--- src/rtl/divisor_arbitro.sv ---
// Round-robin front end that shares one fixed-latency pipelined divider among NREQ requesters,
// tagging each issued slot so results return to their owner; zero denominators bypass the divider.
module divisor_arbitro #(
  parameter int SIZE = 8,
  parameter int NREQ = 4,
  parameter int LAT  = 8
) (
  input  logic                 CLK,
  input  logic                 RST_N,
  input  logic [NREQ-1:0]      REQ,
  input  logic [NREQ*SIZE-1:0] NUM_IN,
  input  logic [NREQ*SIZE-1:0] DEN_IN,
  output logic [NREQ-1:0]      GNT,
  output logic [NREQ-1:0]      RESP_VALID,
  output logic [SIZE-1:0]      COC_OUT,
  output logic [SIZE-1:0]      RES_OUT,
  output logic                 DZ_OUT,
  output logic                 DIV_START,
  output logic [SIZE-1:0]      DIV_NUM,
  output logic [SIZE-1:0]      DIV_DEN,
  input  logic [SIZE-1:0]      DIV_COC,
  input  logic [SIZE-1:0]      DIV_RES,
  input  logic                 DIV_DONE,
  output logic                 BUSY,
  output logic                 ERR
);

  localparam int IDW = $clog2(NREQ);

  typedef struct packed {
    logic            valid;
    logic            dz;
    logic [IDW-1:0]  id;
    logic [SIZE-1:0] num;
  } tag_t;

  logic [IDW-1:0]  ptr_reg;
  logic [IDW-1:0]  ptr_next;
  logic [IDW-1:0]  cand_id [NREQ];
  logic            win_found;
  logic [IDW-1:0]  win_id;
  logic [SIZE-1:0] win_num;
  logic [SIZE-1:0] win_den;

  logic            div_start_reg;
  logic [SIZE-1:0] div_num_reg;
  logic [SIZE-1:0] div_den_reg;

  tag_t            tag_reg [LAT+1];
  tag_t            tag_next;
  tag_t            head;
  logic            head_ok;
  logic [LAT:0]    stage_valid;

  logic [NREQ-1:0] resp_valid_reg;
  logic [SIZE-1:0] coc_reg;
  logic [SIZE-1:0] res_reg;
  logic            dz_reg;
  logic            err_reg;

  // Search order starts at the pointer and wraps: cand_id[k] = (ptr + k) mod NREQ.
  for (genvar gi = 0; gi < NREQ; gi++) begin : g_cand
    logic [IDW:0] sum;
    assign sum = {1'b0, ptr_reg} + (IDW+1)'(gi);
    assign cand_id[gi] = (sum >= (IDW+1)'(NREQ)) ? IDW'(sum - (IDW+1)'(NREQ)) : sum[IDW-1:0];
  end

  always_comb begin
    win_found = 1'b0;
    win_id    = '0;
    for (int k = 0; k < NREQ; k++) begin
      if (!win_found && REQ[cand_id[k]]) begin
        win_found = 1'b1;
        win_id    = cand_id[k];
      end
    end
  end

  assign win_num  = NUM_IN[win_id*SIZE +: SIZE];
  assign win_den  = DEN_IN[win_id*SIZE +: SIZE];
  assign ptr_next = (win_id == IDW'(NREQ-1)) ? '0 : win_id + 1'b1;
  assign GNT      = (win_found && RST_N) ? (NREQ'(1) << win_id) : '0;

  always_ff @(posedge CLK or negedge RST_N) begin
    if (!RST_N) begin
      ptr_reg       <= '0;
      div_start_reg <= 1'b0;
      div_num_reg   <= '0;
      div_den_reg   <= '0;
    end else begin
      div_start_reg <= win_found && (win_den != '0);
      if (win_found) begin
        ptr_reg     <= ptr_next;
        div_num_reg <= win_num;
        div_den_reg <= win_den;
      end
    end
  end

  // Bypass slots still occupy a tag stage so responses keep grant order.
  always_comb begin
    tag_next       = '0;
    tag_next.valid = win_found;
    tag_next.dz    = (win_den == '0);
    tag_next.id    = win_id;
    tag_next.num   = win_num;
  end

  always_ff @(posedge CLK or negedge RST_N) begin
    if (!RST_N) tag_reg[0] <= '0;
    else        tag_reg[0] <= tag_next;
  end

  for (genvar gi = 1; gi <= LAT; gi++) begin : g_tag
    always_ff @(posedge CLK or negedge RST_N) begin
      if (!RST_N) tag_reg[gi] <= '0;
      else        tag_reg[gi] <= tag_reg[gi-1];
    end
  end

  for (genvar gi = 0; gi <= LAT; gi++) begin : g_busy
    assign stage_valid[gi] = tag_reg[gi].valid;
  end

  // The head stage lines up with the cycle the divider must raise DIV_DONE.
  assign head    = tag_reg[LAT];
  assign head_ok = head.valid && !head.dz;

  always_ff @(posedge CLK or negedge RST_N) begin
    if (!RST_N) begin
      resp_valid_reg <= '0;
      coc_reg        <= '0;
      res_reg        <= '0;
      dz_reg         <= 1'b0;
      err_reg        <= 1'b0;
    end else begin
      resp_valid_reg <= head.valid ? (NREQ'(1) << head.id) : '0;
      if (head.valid) begin
        if (head.dz) begin
          coc_reg <= '1;
          res_reg <= head.num;
          dz_reg  <= 1'b1;
        end else begin
          coc_reg <= DIV_COC;
          res_reg <= DIV_RES;
          dz_reg  <= 1'b0;
        end
      end
      if (DIV_DONE != head_ok) err_reg <= 1'b1;
    end
  end

  assign DIV_START  = div_start_reg;
  assign DIV_NUM    = div_num_reg;
  assign DIV_DEN    = div_den_reg;
  assign RESP_VALID = resp_valid_reg;
  assign COC_OUT    = coc_reg;
  assign RES_OUT    = res_reg;
  assign DZ_OUT     = dz_reg;
  assign ERR        = err_reg;
  assign BUSY       = (|stage_valid) || (|resp_valid_reg);

endmodule

--- config.mk ---
export PLATFORM = ihp-sg13g2
export DESIGN_NAME = divisor_arbitro
export DESIGN_NICKNAME = d
export VERILOG_FILES = /design/src/rtl/divisor_arbitro.sv
export SDC_FILE = /design/constraint.sdc
export NUM_CORES = 1
export LEC_CHECK = 0
export BUFFER_PORTS_ARGS = -buffer_cell sg13g2_buf_4
export CAP_MARGIN = 15
export CORE_AREA = 25 25 156 159
export DETAILED_ROUTE_END_ITERATION = 8
export DIE_AREA = 0 0 181 184
export PLACE_DENSITY = 0.84
export SETUP_SLACK_MARGIN = 0.15
export SLEW_MARGIN = 10
export SYNTH_ARGS = -nofsm -noshare
export SYNTH_HDL_FRONTEND = slang
export SYNTH_SLANG_ARGS = --single-unit
--- constraint.sdc ---
create_clock -name CLK -period 1.9 [get_ports CLK]
set_input_delay 0.285 -clock CLK [delete_from_list [all_inputs] [get_ports CLK]]
set_output_delay 0.285 -clock CLK [all_outputs]
set_load 0.05 [all_outputs]
==> flow_metrics.env, run 1 <==
export IMPL_hold_violations=0
export IMPL_power_switching_mw=1.68
export IMPL_syn_inst=290
export IMPL_initial_core_util_pct=53.3
export IMPL_grt_pass1_vias=3339
export IMPL_maxSlewViolCount=0
export IMPL_wl_um=15300
export IMPL_crit_family="buffers and inverters"
export IMPL_period_needed_ns=1.69
export IMPL_synth_nets=377
export IMPL_seq_power_share_pct=62.2
export IMPL_htreeDepth=5
export IMPL_nWellTaps=0
export IMPL_path_clk_slew_ns=0.04
export IMPL_path_buf_inv=2
export IMPL_portBuffers=130
export IMPL_rsz0062_at_grt="true"
export IMPL_die_area_um2=33300
export IMPL_power_mw=9.08
export IMPL_rows=35
export IMPL_critPathLaunchType="flop"
export IMPL_fin_skew_ns=0.00570
export IMPL_finalCritPeriodShare_pct=88.9
export IMPL_tns_ns=0
export IMPL_drc=0
export IMPL_post_drt_wl_per_cell_um=29.7
export IMPL_insertion_delay_ns=0.42
export IMPL_synth_ff_latch_count=149
export IMPL_place_area_um2=11300
export IMPL_status="finished with violations"
export IMPL_intPower_mw=7.41
export IMPL_hpwl_um=11800
export IMPL_grt_pass1_wl_um=23800
export IMPL_dieHeight_um=184
export IMPL_critPathMaxFanout=3
export IMPL_coreArea_um2=17300
export IMPL_cts_tree="done"
export IMPL_vias=2944
export IMPL_critical_path_class="flop to output pin"
export IMPL_antenna_left=0
export IMPL_maxCapViolations=0
export IMPL_synthToLayoutAreaGrowth_pct=33.4
export IMPL_setup_viol=0
export IMPL_power_density_nw_per_um2=740
export IMPL_grt_busiest_layer="Metal2"
export IMPL_crit_slowest_cell="dfrbpq_1"
export IMPL_vdd_drop_max_v=0.00684
export IMPL_path_cells="mux2_1 > a221oi_1 > inv_1 > nor3_1 > buf_4"
export IMPL_combPwrFrac_pct=15.2
export IMPL_gp_congestion=0.599
export IMPL_viasPerCell=5.73
export IMPL_cts_root_buf="buf_4"
export IMPL_relSlewSlack_pct=86.1
export IMPL_cts_buffers=49
export IMPL_cp_end_kind="output pin"
export IMPL_holdWs_ns=0.0254
export IMPL_antenna_found_initial=0
export IMPL_p_clk_share_pct=22.6
export IMPL_largest_reg_flops=88
export IMPL_netlist_cell_type_count=24
export IMPL_ys_seq_area_share_pct=79.4
export IMPL_diodes=0
export IMPL_worst_pin_slew_ns=0.348
export IMPL_fin_nets=592
export IMPL_initialDrtViolationCount=110
export IMPL_use_metal3_pct=11.5
export IMPL_grt_usage_pct=6.36
export IMPL_grt_use_metal4_pct=0
export IMPL_synthesis_area_um2=9200
export IMPL_overflow=0
export IMPL_grt_start_max_net_pins=17
export IMPL_boundaryPins=131
export IMPL_use_metal2_pct=14.2
export IMPL_cp_data_arrival_time_ns=1.40
export IMPL_switching_share_pct=18.4
export IMPL_p_leak_nw=434
export IMPL_clock_path_buffers=3
export IMPL_violations="fanout limit"
export IMPL_yosys_warnings=1
export IMPL_critPathRequiredTime_ns=1.62
export IMPL_drv_fanout=1
export IMPL_fmax_mhz=592
export IMPL_avgSynthCellArea_um2=31.7
export IMPL_fin_area_um2=12300
export IMPL_max_stage_delay_ns=0.21
export IMPL_numClockSinks=149
export IMPL_drt_pass1_iter_count=4
export IMPL_drive_above_1_share_pct=36.4
export IMPL_hp_class="primary input to flop"
export IMPL_final_util_pct=71.0
export IMPL_fp_dieW_um=181
[Yosys cell counts]
| master | count | share of area (%) |
|---|---|---|
| dfrbpq_1 | 149 | 79 |
| a21oi_1 | 19 | 1.9 |
| inv_1 | 18 | 1.1 |
| mux2_1 | 18 | 3.6 |
| mux4_1 | 16 | 6.6 |
| o21ai_1 | 12 | 1.2 |
| nor2_1 | 10 | 0.79 |
| nor2b_1 | 10 | 0.99 |
| nor3_1 | 7 | 0.69 |
| buf_1 | 6 | 0.47 |
| a22oi_1 | 3 | 0.35 |
| buf_2 | 3 | 0.30 |
| nor4_1 | 3 | 0.36 |
| a221oi_1 | 2 | 0.32 |
| and3_1 | 2 | 0.28 |
| nand2_1 | 2 | 0.16 |
| nor4_2 | 2 | 0.47 |
| xnor2_1 | 2 | 0.32 |
| and2_1 | 1 | 0.099 |
| buf_4 | 1 | 0.16 |
| buf_8 | 1 | 0.26 |
| nand2b_1 | 1 | 0.099 |
| nand4_1 | 1 | 0.12 |
| nor2b_2 | 1 | 0.14 |
[layout by cell type (no fill, tap or decap), drive strengths merged, types with 7 or more instances in the layout]
| master | synthesis | layout |
|---|---|---|
| nor2b | 11 | 11 |
| mux4 | 16 | 16 |
| o21ai | 12 | 12 |
| dfrbpq | 149 | 149 |
| nor3 | 7 | 7 |
| mux2 | 18 | 18 |
| a21oi | 19 | 19 |
| nor2 | 10 | 10 |
| inv | 18 | 29 |
| buf | 11 | 223 |
[final timing paths]
| path | from | to | slack (ns) | depth (start not counted) |
|---|---|---|---|---|
| setup / recovery | ptr_reg[1]$_DFFE_PN0P_ | GNT[3] | 0.21 | 5 |
| hold / removal | DIV_COC[7] | COC_OUT[7]$_DFFE_PN0P_ | 0.03 | 3 |
| setup reg to reg | ptr_reg[1]$_DFFE_PN0P_ | tag_reg[106]$_DFF_PN0_ | 0.37 | 7 |
| hold reg to reg | tag_reg[29]$_DFF_PN0_ | tag_reg[17]$_DFF_PN0_ | 0.19 | 0 |
| max in group asynchronous | RST_N | RESP_VALID[0]$_DFF_PN0_ | 1.15 | 4 |
| min in group asynchronous | RST_N | tag_reg[30]$_DFF_PN0_ | 0.19 | 2 |
[stage by stage]
stage | setup WS, ns | instances
floorplan | 0.271 | 290
global placement | 0.315 | 451
detailed placement | 0.249 | 451
CTS | 0.178 | 513
global route | 0.127 | 514
finish | 0.211 | 514
[cells by family (layout without fill, tap and decap cells)]
| group | count (synthesis) | after routing | synth area share, % |
|---|---|---|---|
| multiplexers | 34 | 34 | 10.2 |
| AND/OR/NAND/NOR | 40 | 40 | 4.18 |
| buffers and inverters | 29 | 253 | 2.25 |
| XOR/XNOR | 2 | 2 | 0.316 |
| AO/OA/AOI/OAI | 36 | 36 | 3.73 |
| flip-flops | 149 | 149 | 79.4 |
[per-layer routing]
metal | wire length (um) | vias up
Metal5 | 0 | -
Metal4 | 91 | 0
Metal3 | 8080 | 27
Metal2 | 7090 | 1323
Metal1 | - | 1594
[layout make-up]
type | instances | area, um^2
Clock buffer | 49 | 856
Sequential cell | 149 | 7300
Fill cell | 641 | 5000
Inverter | 18 | 98.0
Clock inverter | 11 | 59.9
Timing Repair Buffer | 175 | 2250
Multi-Input combinational cell | 112 | 1710
[worst reg2reg max path, stage delays in order (launching register included)]
cell,delay (ns)
dfrbpq_1,0.21
mux2_1,0.17
a221oi_1,0.19
buf_1,0.16
buf_1,0.21
mux4_1,0.21
nor4_2,0.16
and2_1,0.11
[power by group through the flow]
| stage | clock (mW) | sequential (mW) | combinational (mW) |
|---|---|---|---|
| floorplan | 0 | 5.95 | 0.550 |
| global placement | 0 | 5.66 | 1.35 |
| detailed placement | 0 | 5.69 | 1.39 |
| CTS | 2.09 | 5.67 | 1.39 |
| global route | 2.24 | 5.72 | 1.46 |
| finish | 2.05 | 5.65 | 1.38 |
[what timing repair did]
| item | CTS | global route |
|---|---|---|
| hold endpoints to repair | 0 | 1 |
| hold buffers | 0 | 1 |
| setup endpoints to repair | 2 | 3 |
| gates cloned | 0 | 0 |
| pin swaps | 0 | 1 |
| setup buffers | 2 | 0 |
| resized for setup | 2 | 3 |
Power figures use the tool's default switching activity.
==> run 2: changes to the inputs <==
--- a/config.mk
+++ b/config.mk
@@ -10,7 +10,9 @@
 export CORE_AREA = 25 25 156 159
 export DETAILED_ROUTE_END_ITERATION = 8
 export DIE_AREA = 0 0 181 184
+export HOLD_SLACK_MARGIN = 0.1
 export PLACE_DENSITY = 0.84
+export REMOVE_ABC_BUFFERS = 1
 export SETUP_SLACK_MARGIN = 0.15
 export SLEW_MARGIN = 10
 export SYNTH_ARGS = -nofsm -noshare
==> run 2 against run 1 <==
Effect of this change:
- design area increased by 2.3%
- the run still ends with fanout limit unresolved
- global-route usage rose by 0.26 points
- largest cell class unchanged
- clock skew about the same
- via count is 0.58% higher
- critical path type unchanged
- die area is the same
- first-iteration DRC count is 16% higher
- sequential cell count unchanged
- sequential share of layout area is 1.3 points lower
- count of clock-buffer cells in the layout stayed put
- utilization is 1.6 points higher
==> flow_metrics.env, run 2 (synthesis results as in run 1) <==
export IMPL_route_metal4_wl_um=30
export IMPL_finalCritPeriodShare_pct=91.2
export IMPL_status="finished with violations"
export IMPL_fin_area_um2=12500
export IMPL_antenna_left=0
export IMPL_cp_end_kind="output pin"
export IMPL_critical_path_class="flop to output pin"
export IMPL_relSlewSlack_pct=89.3
export IMPL_gp_congestion=0.605
export IMPL_cts_tree="done"
export IMPL_die_area_um2=33300
export IMPL_antenna_found_initial=0
export IMPL_hpwl_um=12100
export IMPL_period_needed_ns=1.73
export IMPL_numClockSinks=149
export IMPL_post_drt_wl_per_cell_um=30.2
export IMPL_path_clk_slew_ns=0.04
export IMPL_place_area_um2=11300
export IMPL_critPathRequiredTime_ns=1.62
export IMPL_rsz0062_at_grt="false"
export IMPL_htreeDepth=5
export IMPL_p_leak_nw=427
export IMPL_wl_um=15900
export IMPL_overflow=0
export IMPL_critPathMaxFanout=4
export IMPL_wl_metal2_um=7400
export IMPL_drc=0
export IMPL_stdcell_count=527
export IMPL_cts_buffers=49
export IMPL_dp_cells=450
export IMPL_cts_root_buf="buf_4"
export IMPL_worst_pin_slew_ns=0.268
export IMPL_setup_viol=0
export IMPL_nWellTaps=0
export IMPL_maxCapViolations=0
export IMPL_drive_above_1_share_pct=37.0
export IMPL_holdWs_ns=0.130
export IMPL_drv_fanout=1
export IMPL_vias=2961
export IMPL_final_common_cell="buf_4"
export IMPL_vdd_drop_max_v=0.00599
export IMPL_insertion_delay_ns=0.42
export IMPL_grt_usage_pct=6.63
export IMPL_initial_core_util_pct=53.3
export IMPL_final_cell_mix="buf_4 (160), dfrbpq_1 (148), buf_1 (42)"
export IMPL_coreArea_um2=17300
export IMPL_r2r_cells=9
export IMPL_drt_pass1_iter_count=4
export IMPL_clock_path_buffers=3
export IMPL_fmax_mhz=577
export IMPL_dieHeight_um=184
export IMPL_fp_dieW_um=181
export IMPL_fillers=610
export IMPL_fin_skew_ns=0.00560
export IMPL_multiInputGateArea_um2=1720
export IMPL_final_util_pct=72.6
export IMPL_cp_data_arrival_time_ns=1.45
export IMPL_largest_reg_flops=88
export IMPL_violations="fanout limit"
export IMPL_wl_metal3_um=8490
export IMPL_initialDrtViolationCount=128
export IMPL_synthToLayoutAreaGrowth_pct=36.4
export IMPL_grt_start_max_net_pins=17
export IMPL_maxSlewViolCount=0
export IMPL_fin_nets=605
export IMPL_grt_pass1_wl_um=24700
export IMPL_rows=35
export IMPL_grt_pass1_vias=3410
export IMPL_critPathLaunchType="flop"
export IMPL_diodes=0
export IMPL_holdPathStages=4
export IMPL_boundaryPins=131
export IMPL_portBuffers=130
export IMPL_viasPerCell=5.62
export IMPL_ff_latch_area_um2=7300
export IMPL_hp_class="primary input to flop"
export IMPL_tns_ns=0
export IMPL_power_density_nw_per_um2=733
export IMPL_hold_violations=0
[run 2: worst max-delay path, stage by stage (launching register included)]
cell	delay, ns
dfrbpq_2	0.20
mux2_1	0.16
a221oi_1	0.16
buf_2	0.14
buf_8	0.09
inv_8	0.03
nor3_2	0.12
buf_8	0.13
[run 2: final cells by class]
type,count,area share (%)
flip-flops and latches,149,58.2
repair buffers,188,19.9
multi-input cells,112,13.7
clock buffers,49,6.83
inverters,18,0.897
clock inverters,11,0.477
[run 2: layer usage]
metal | share of wire [%] | vias to the layer above | GRT usage, %
Metal5 | 0 | - | 0
Metal4 | 0.19 | 0 | 0
Metal3 | 53 | 10 | 12.3
Metal2 | 46 | 1325 | 14.4
Metal1 | - | 1626 | -
[run 2: final timing paths]
kind,startpoint,to,slack [ns]
worst max-delay path,ptr_reg[1]$_DFFE_PN0P_,GNT[3],0.17
worst min-delay path,DIV_RES[4],RES_OUT[4]$_DFFE_PN0P_,0.13
worst max register to register,ptr_reg[1]$_DFFE_PN0P_,tag_reg[106]$_DFF_PN0_,0.31
worst min register to register,tag_reg[58]$_DFF_PN0_,tag_reg[46]$_DFF_PN0_,0.19
max in group asynchronous,RST_N,COC_OUT[0]$_DFFE_PN0P_,0.72
min in group asynchronous,RST_N,DIV_DEN[1]$_DFFE_PN0P_,0.46
[run 2: power by group]
| group | switching (mW) | total, mW | internal, mW |
|---|---|---|---|
| Combinational | 0.745 | 1.48 | 0.737 |
| Clock | 0.792 | 2.06 | 1.27 |
| Sequential | 0.181 | 5.65 | 5.47 |
[run 2: repair_timing]
action | CTS | global route
endpoints found under the hold margin | 10 | 0
setup buffers | 3 | 4
endpoints found under the setup margin | 4 | 4
hold buffers | 10 | 0
gates resized for setup | 12 | 6
pin swaps | 2 | 4
[run 2: stage by stage]
stage	total power, mW	setup WS (ns)
floorplan	6.50	-0.558
global placement	7.04	0.238
detailed placement	7.09	0.202
CTS	9.22	0.126
global route	9.53	0.103
finish	9.19	0.167
==> run 3: changes to the inputs <==
--- a/config.mk
+++ b/config.mk
@@ -7,11 +7,12 @@
 export LEC_CHECK = 0
 export BUFFER_PORTS_ARGS = -buffer_cell sg13g2_buf_4
 export CAP_MARGIN = 15
-export CORE_AREA = 25 25 156 159
+export CORE_AREA = 25 25 155 158
 export DETAILED_ROUTE_END_ITERATION = 8
-export DIE_AREA = 0 0 181 184
+export DIE_AREA = 0 0 180 183
+export GPL_ROUTABILITY_DRIVEN = 0
 export HOLD_SLACK_MARGIN = 0.1
-export PLACE_DENSITY = 0.84
+export PLACE_DENSITY = 0.85
 export REMOVE_ABC_BUFFERS = 1
 export SETUP_SLACK_MARGIN = 0.15
 export SLEW_MARGIN = 10
==> run 3 against run 2 <==
Effect of this change:
- the flow still finishes with violations (fanout limit)
- via count rose by 4.8%
- die area fell by 1.1%
- worst hold slack barely moved
- power rose by 0.32%
- first-iteration DRC count rose by 35%
- largest power group unchanged
- combinational power barely moved
- design area rose by 1.8%
- global-route usage rose by 0.12 points
- sequential share of layout area fell by 1.0 points
- highest routed layer unchanged
- worst setup slack improved by 0.011 ns
- clock skew rose by 0.0037 ns
==> flow_metrics.env, run 3 (synthesis results as in run 1) <==
export IMPL_place_ws_ns=0.231
export IMPL_tns_ns=0
export IMPL_vdd_drop_max_v=0.00519
export IMPL_htreeDepth=5
export IMPL_cts_buffers=49
export IMPL_grt_start_max_net_pins=17
export IMPL_viasPerCell=5.72
export IMPL_critPathLaunchType="flop"
export IMPL_drive_above_1_share_pct=35.6
export IMPL_boundaryPins=131
export IMPL_path_clk_slew_ns=0.04
export IMPL_drv_fanout=1
export IMPL_finalCritPeriodShare_pct=90.6
export IMPL_final_common_cell="buf_4"
export IMPL_fillers=550
export IMPL_violations="fanout limit"
export IMPL_hp_class="primary input to flop"
export IMPL_holdWs_ns=0.130
export IMPL_p_leak_nw=371
export IMPL_initial_core_util_pct=55.4
export IMPL_synthToLayoutAreaGrowth_pct=38.9
export IMPL_wl_um=16800
export IMPL_power_mw=9.22
export IMPL_fin_skew_ns=0.00929
export IMPL_hold_violations=0
export IMPL_clock_path_buffers=3
export IMPL_grt_usage_pct=6.75
export IMPL_rows=34
export IMPL_maxCapViolations=0
export IMPL_combPwrFrac_pct=16.2
export IMPL_fp_dieW_um=180
export IMPL_p_clk_share_pct=22.6
export IMPL_max_stage_delay_ns=0.21
export IMPL_drt_pass1_iter_count=4
export IMPL_portBuffers=130
export IMPL_post_drt_wl_per_cell_um=31.0
export IMPL_power_density_nw_per_um2=722
export IMPL_cts_tree="done"
export IMPL_period_needed_ns=1.72
export IMPL_antenna_found_initial=0
export IMPL_fin_nets=620
export IMPL_nWellTaps=0
export IMPL_critPathMaxFanout=3
export IMPL_overflow=0
export IMPL_die_area_um2=32900
export IMPL_path_cells="mux2_1 > a221oi_1 > buf_2 > inv_2 > nor3_2 > buf_8"
export IMPL_largest_reg_flops=88
export IMPL_diodes=0
export IMPL_coreArea_um2=16600
export IMPL_maxSlewViolCount=0
export IMPL_crit_slowest_cell="dfrbpq_2"
export IMPL_power_switching_mw=1.72
export IMPL_switching_share_pct=18.7
export IMPL_place_area_um2=11300
export IMPL_grt_pass1_wl_um=24600
export IMPL_initialDrtViolationCount=173
export IMPL_seq_power_share_pct=61.2
export IMPL_rsz0062_at_grt="true"
export IMPL_final_cell_mix="buf_4 (161), dfrbpq_1 (148), buf_1 (40)"
export IMPL_critPathRequiredTime_ns=1.62
export IMPL_critical_path_class="flop to output pin"
export IMPL_fmax_mhz=581
export IMPL_worst_pin_slew_ns=0.250
export IMPL_fin_ws_ns=0.178
export IMPL_insertion_delay_ns=0.43
export IMPL_grt_pass1_vias=3385
export IMPL_vias=3102
export IMPL_fin_area_um2=12800
export IMPL_numClockSinks=149
export IMPL_dieHeight_um=183
export IMPL_setup_viol=0
export IMPL_cp_data_arrival_time_ns=1.44
export IMPL_cts_root_buf="buf_4"
export IMPL_intPower_mw=7.50
export IMPL_relSlewSlack_pct=90.0
export IMPL_antenna_left=0
export IMPL_cp_end_kind="output pin"
export IMPL_drc=0
export IMPL_status="finished with violations"
export IMPL_hpwl_um=11800
[run 3: repair_timing]
action                                  CTS  global route
endpoints found under the hold margin    13            10
resized for setup                         2            11
hold buffers                             13            15
setup buffers                             2             0
pin swaps                                 1             5
endpoints found under the setup margin    4             6
gates cloned                              0             0
[run 3: final cells by class]
class	count	area, um^2	share of cell area (%)
inverters	18	102	0.795
flip-flops and latches	149	7300	57.2
clock inverters	11	59.9	0.469
repair buffers	203	2740	21.5
multi-input cells	112	1710	13.4
clock buffers	49	856	6.70
[run 3: final timing paths]
path | from | to | slack (ns) | cells past startpoint
max | ptr_reg[1]$_DFFE_PN0P_ | GNT[3] | 0.18 | 6
min | REQ[0] | ptr_reg[0]$_DFFE_PN0P_ | 0.13 | 3
max reg2reg | ptr_reg[1]$_DFFE_PN0P_ | tag_reg[97]$_DFF_PN0_ | 0.21 | 7
min reg2reg | tag_reg[18]$_DFF_PN0_ | head[6]$_DFF_PN0_ | 0.19 | 0
max in group asynchronous | RST_N | ERR$_DFFE_PN0P_ | 1.11 | 4
min in group asynchronous | RST_N | ptr_reg[0]$_DFFE_PN0P_ | 0.19 | 2
[run 3: layer usage]
metal | vias up | track usage [%] | wire length [um]
Metal1 | 1652 | - | -
Metal2 | 1407 | 14.9 | 8070
Metal3 | 43 | 12.2 | 8500
Metal4 | 0 | 0.108 | 224
Metal5 | - | 0 | 0
[run 3: worst max-delay path, delay by kind of cell, from the launching register on]
| kind | cells | cell delay (ns) |
|---|---|---|
| compound gates | 1 | 0.19 |
| buf+inv | 3 | 0.32 |
| flops | 1 | 0.21 |
| mux | 1 | 0.16 |
| simple gates | 1 | 0.12 |
[run 3: through the flow]
step                util [%]  std cells
floorplan                  -        279
global placement        68.2        452
detailed placement      68.2        452
CTS                     75.1        527
global route            77.0        542
finish                  77.0        542
[run 3: power by group through the flow]
stage	Clock, mW	Sequential [mW]	Combinational (mW)
detailed placement	0	5.69	1.38
finish	2.09	5.64	1.49
global placement	0	5.67	1.36
CTS	2.12	5.66	1.40
floorplan	0	5.95	0.552
global route	2.27	5.71	1.58
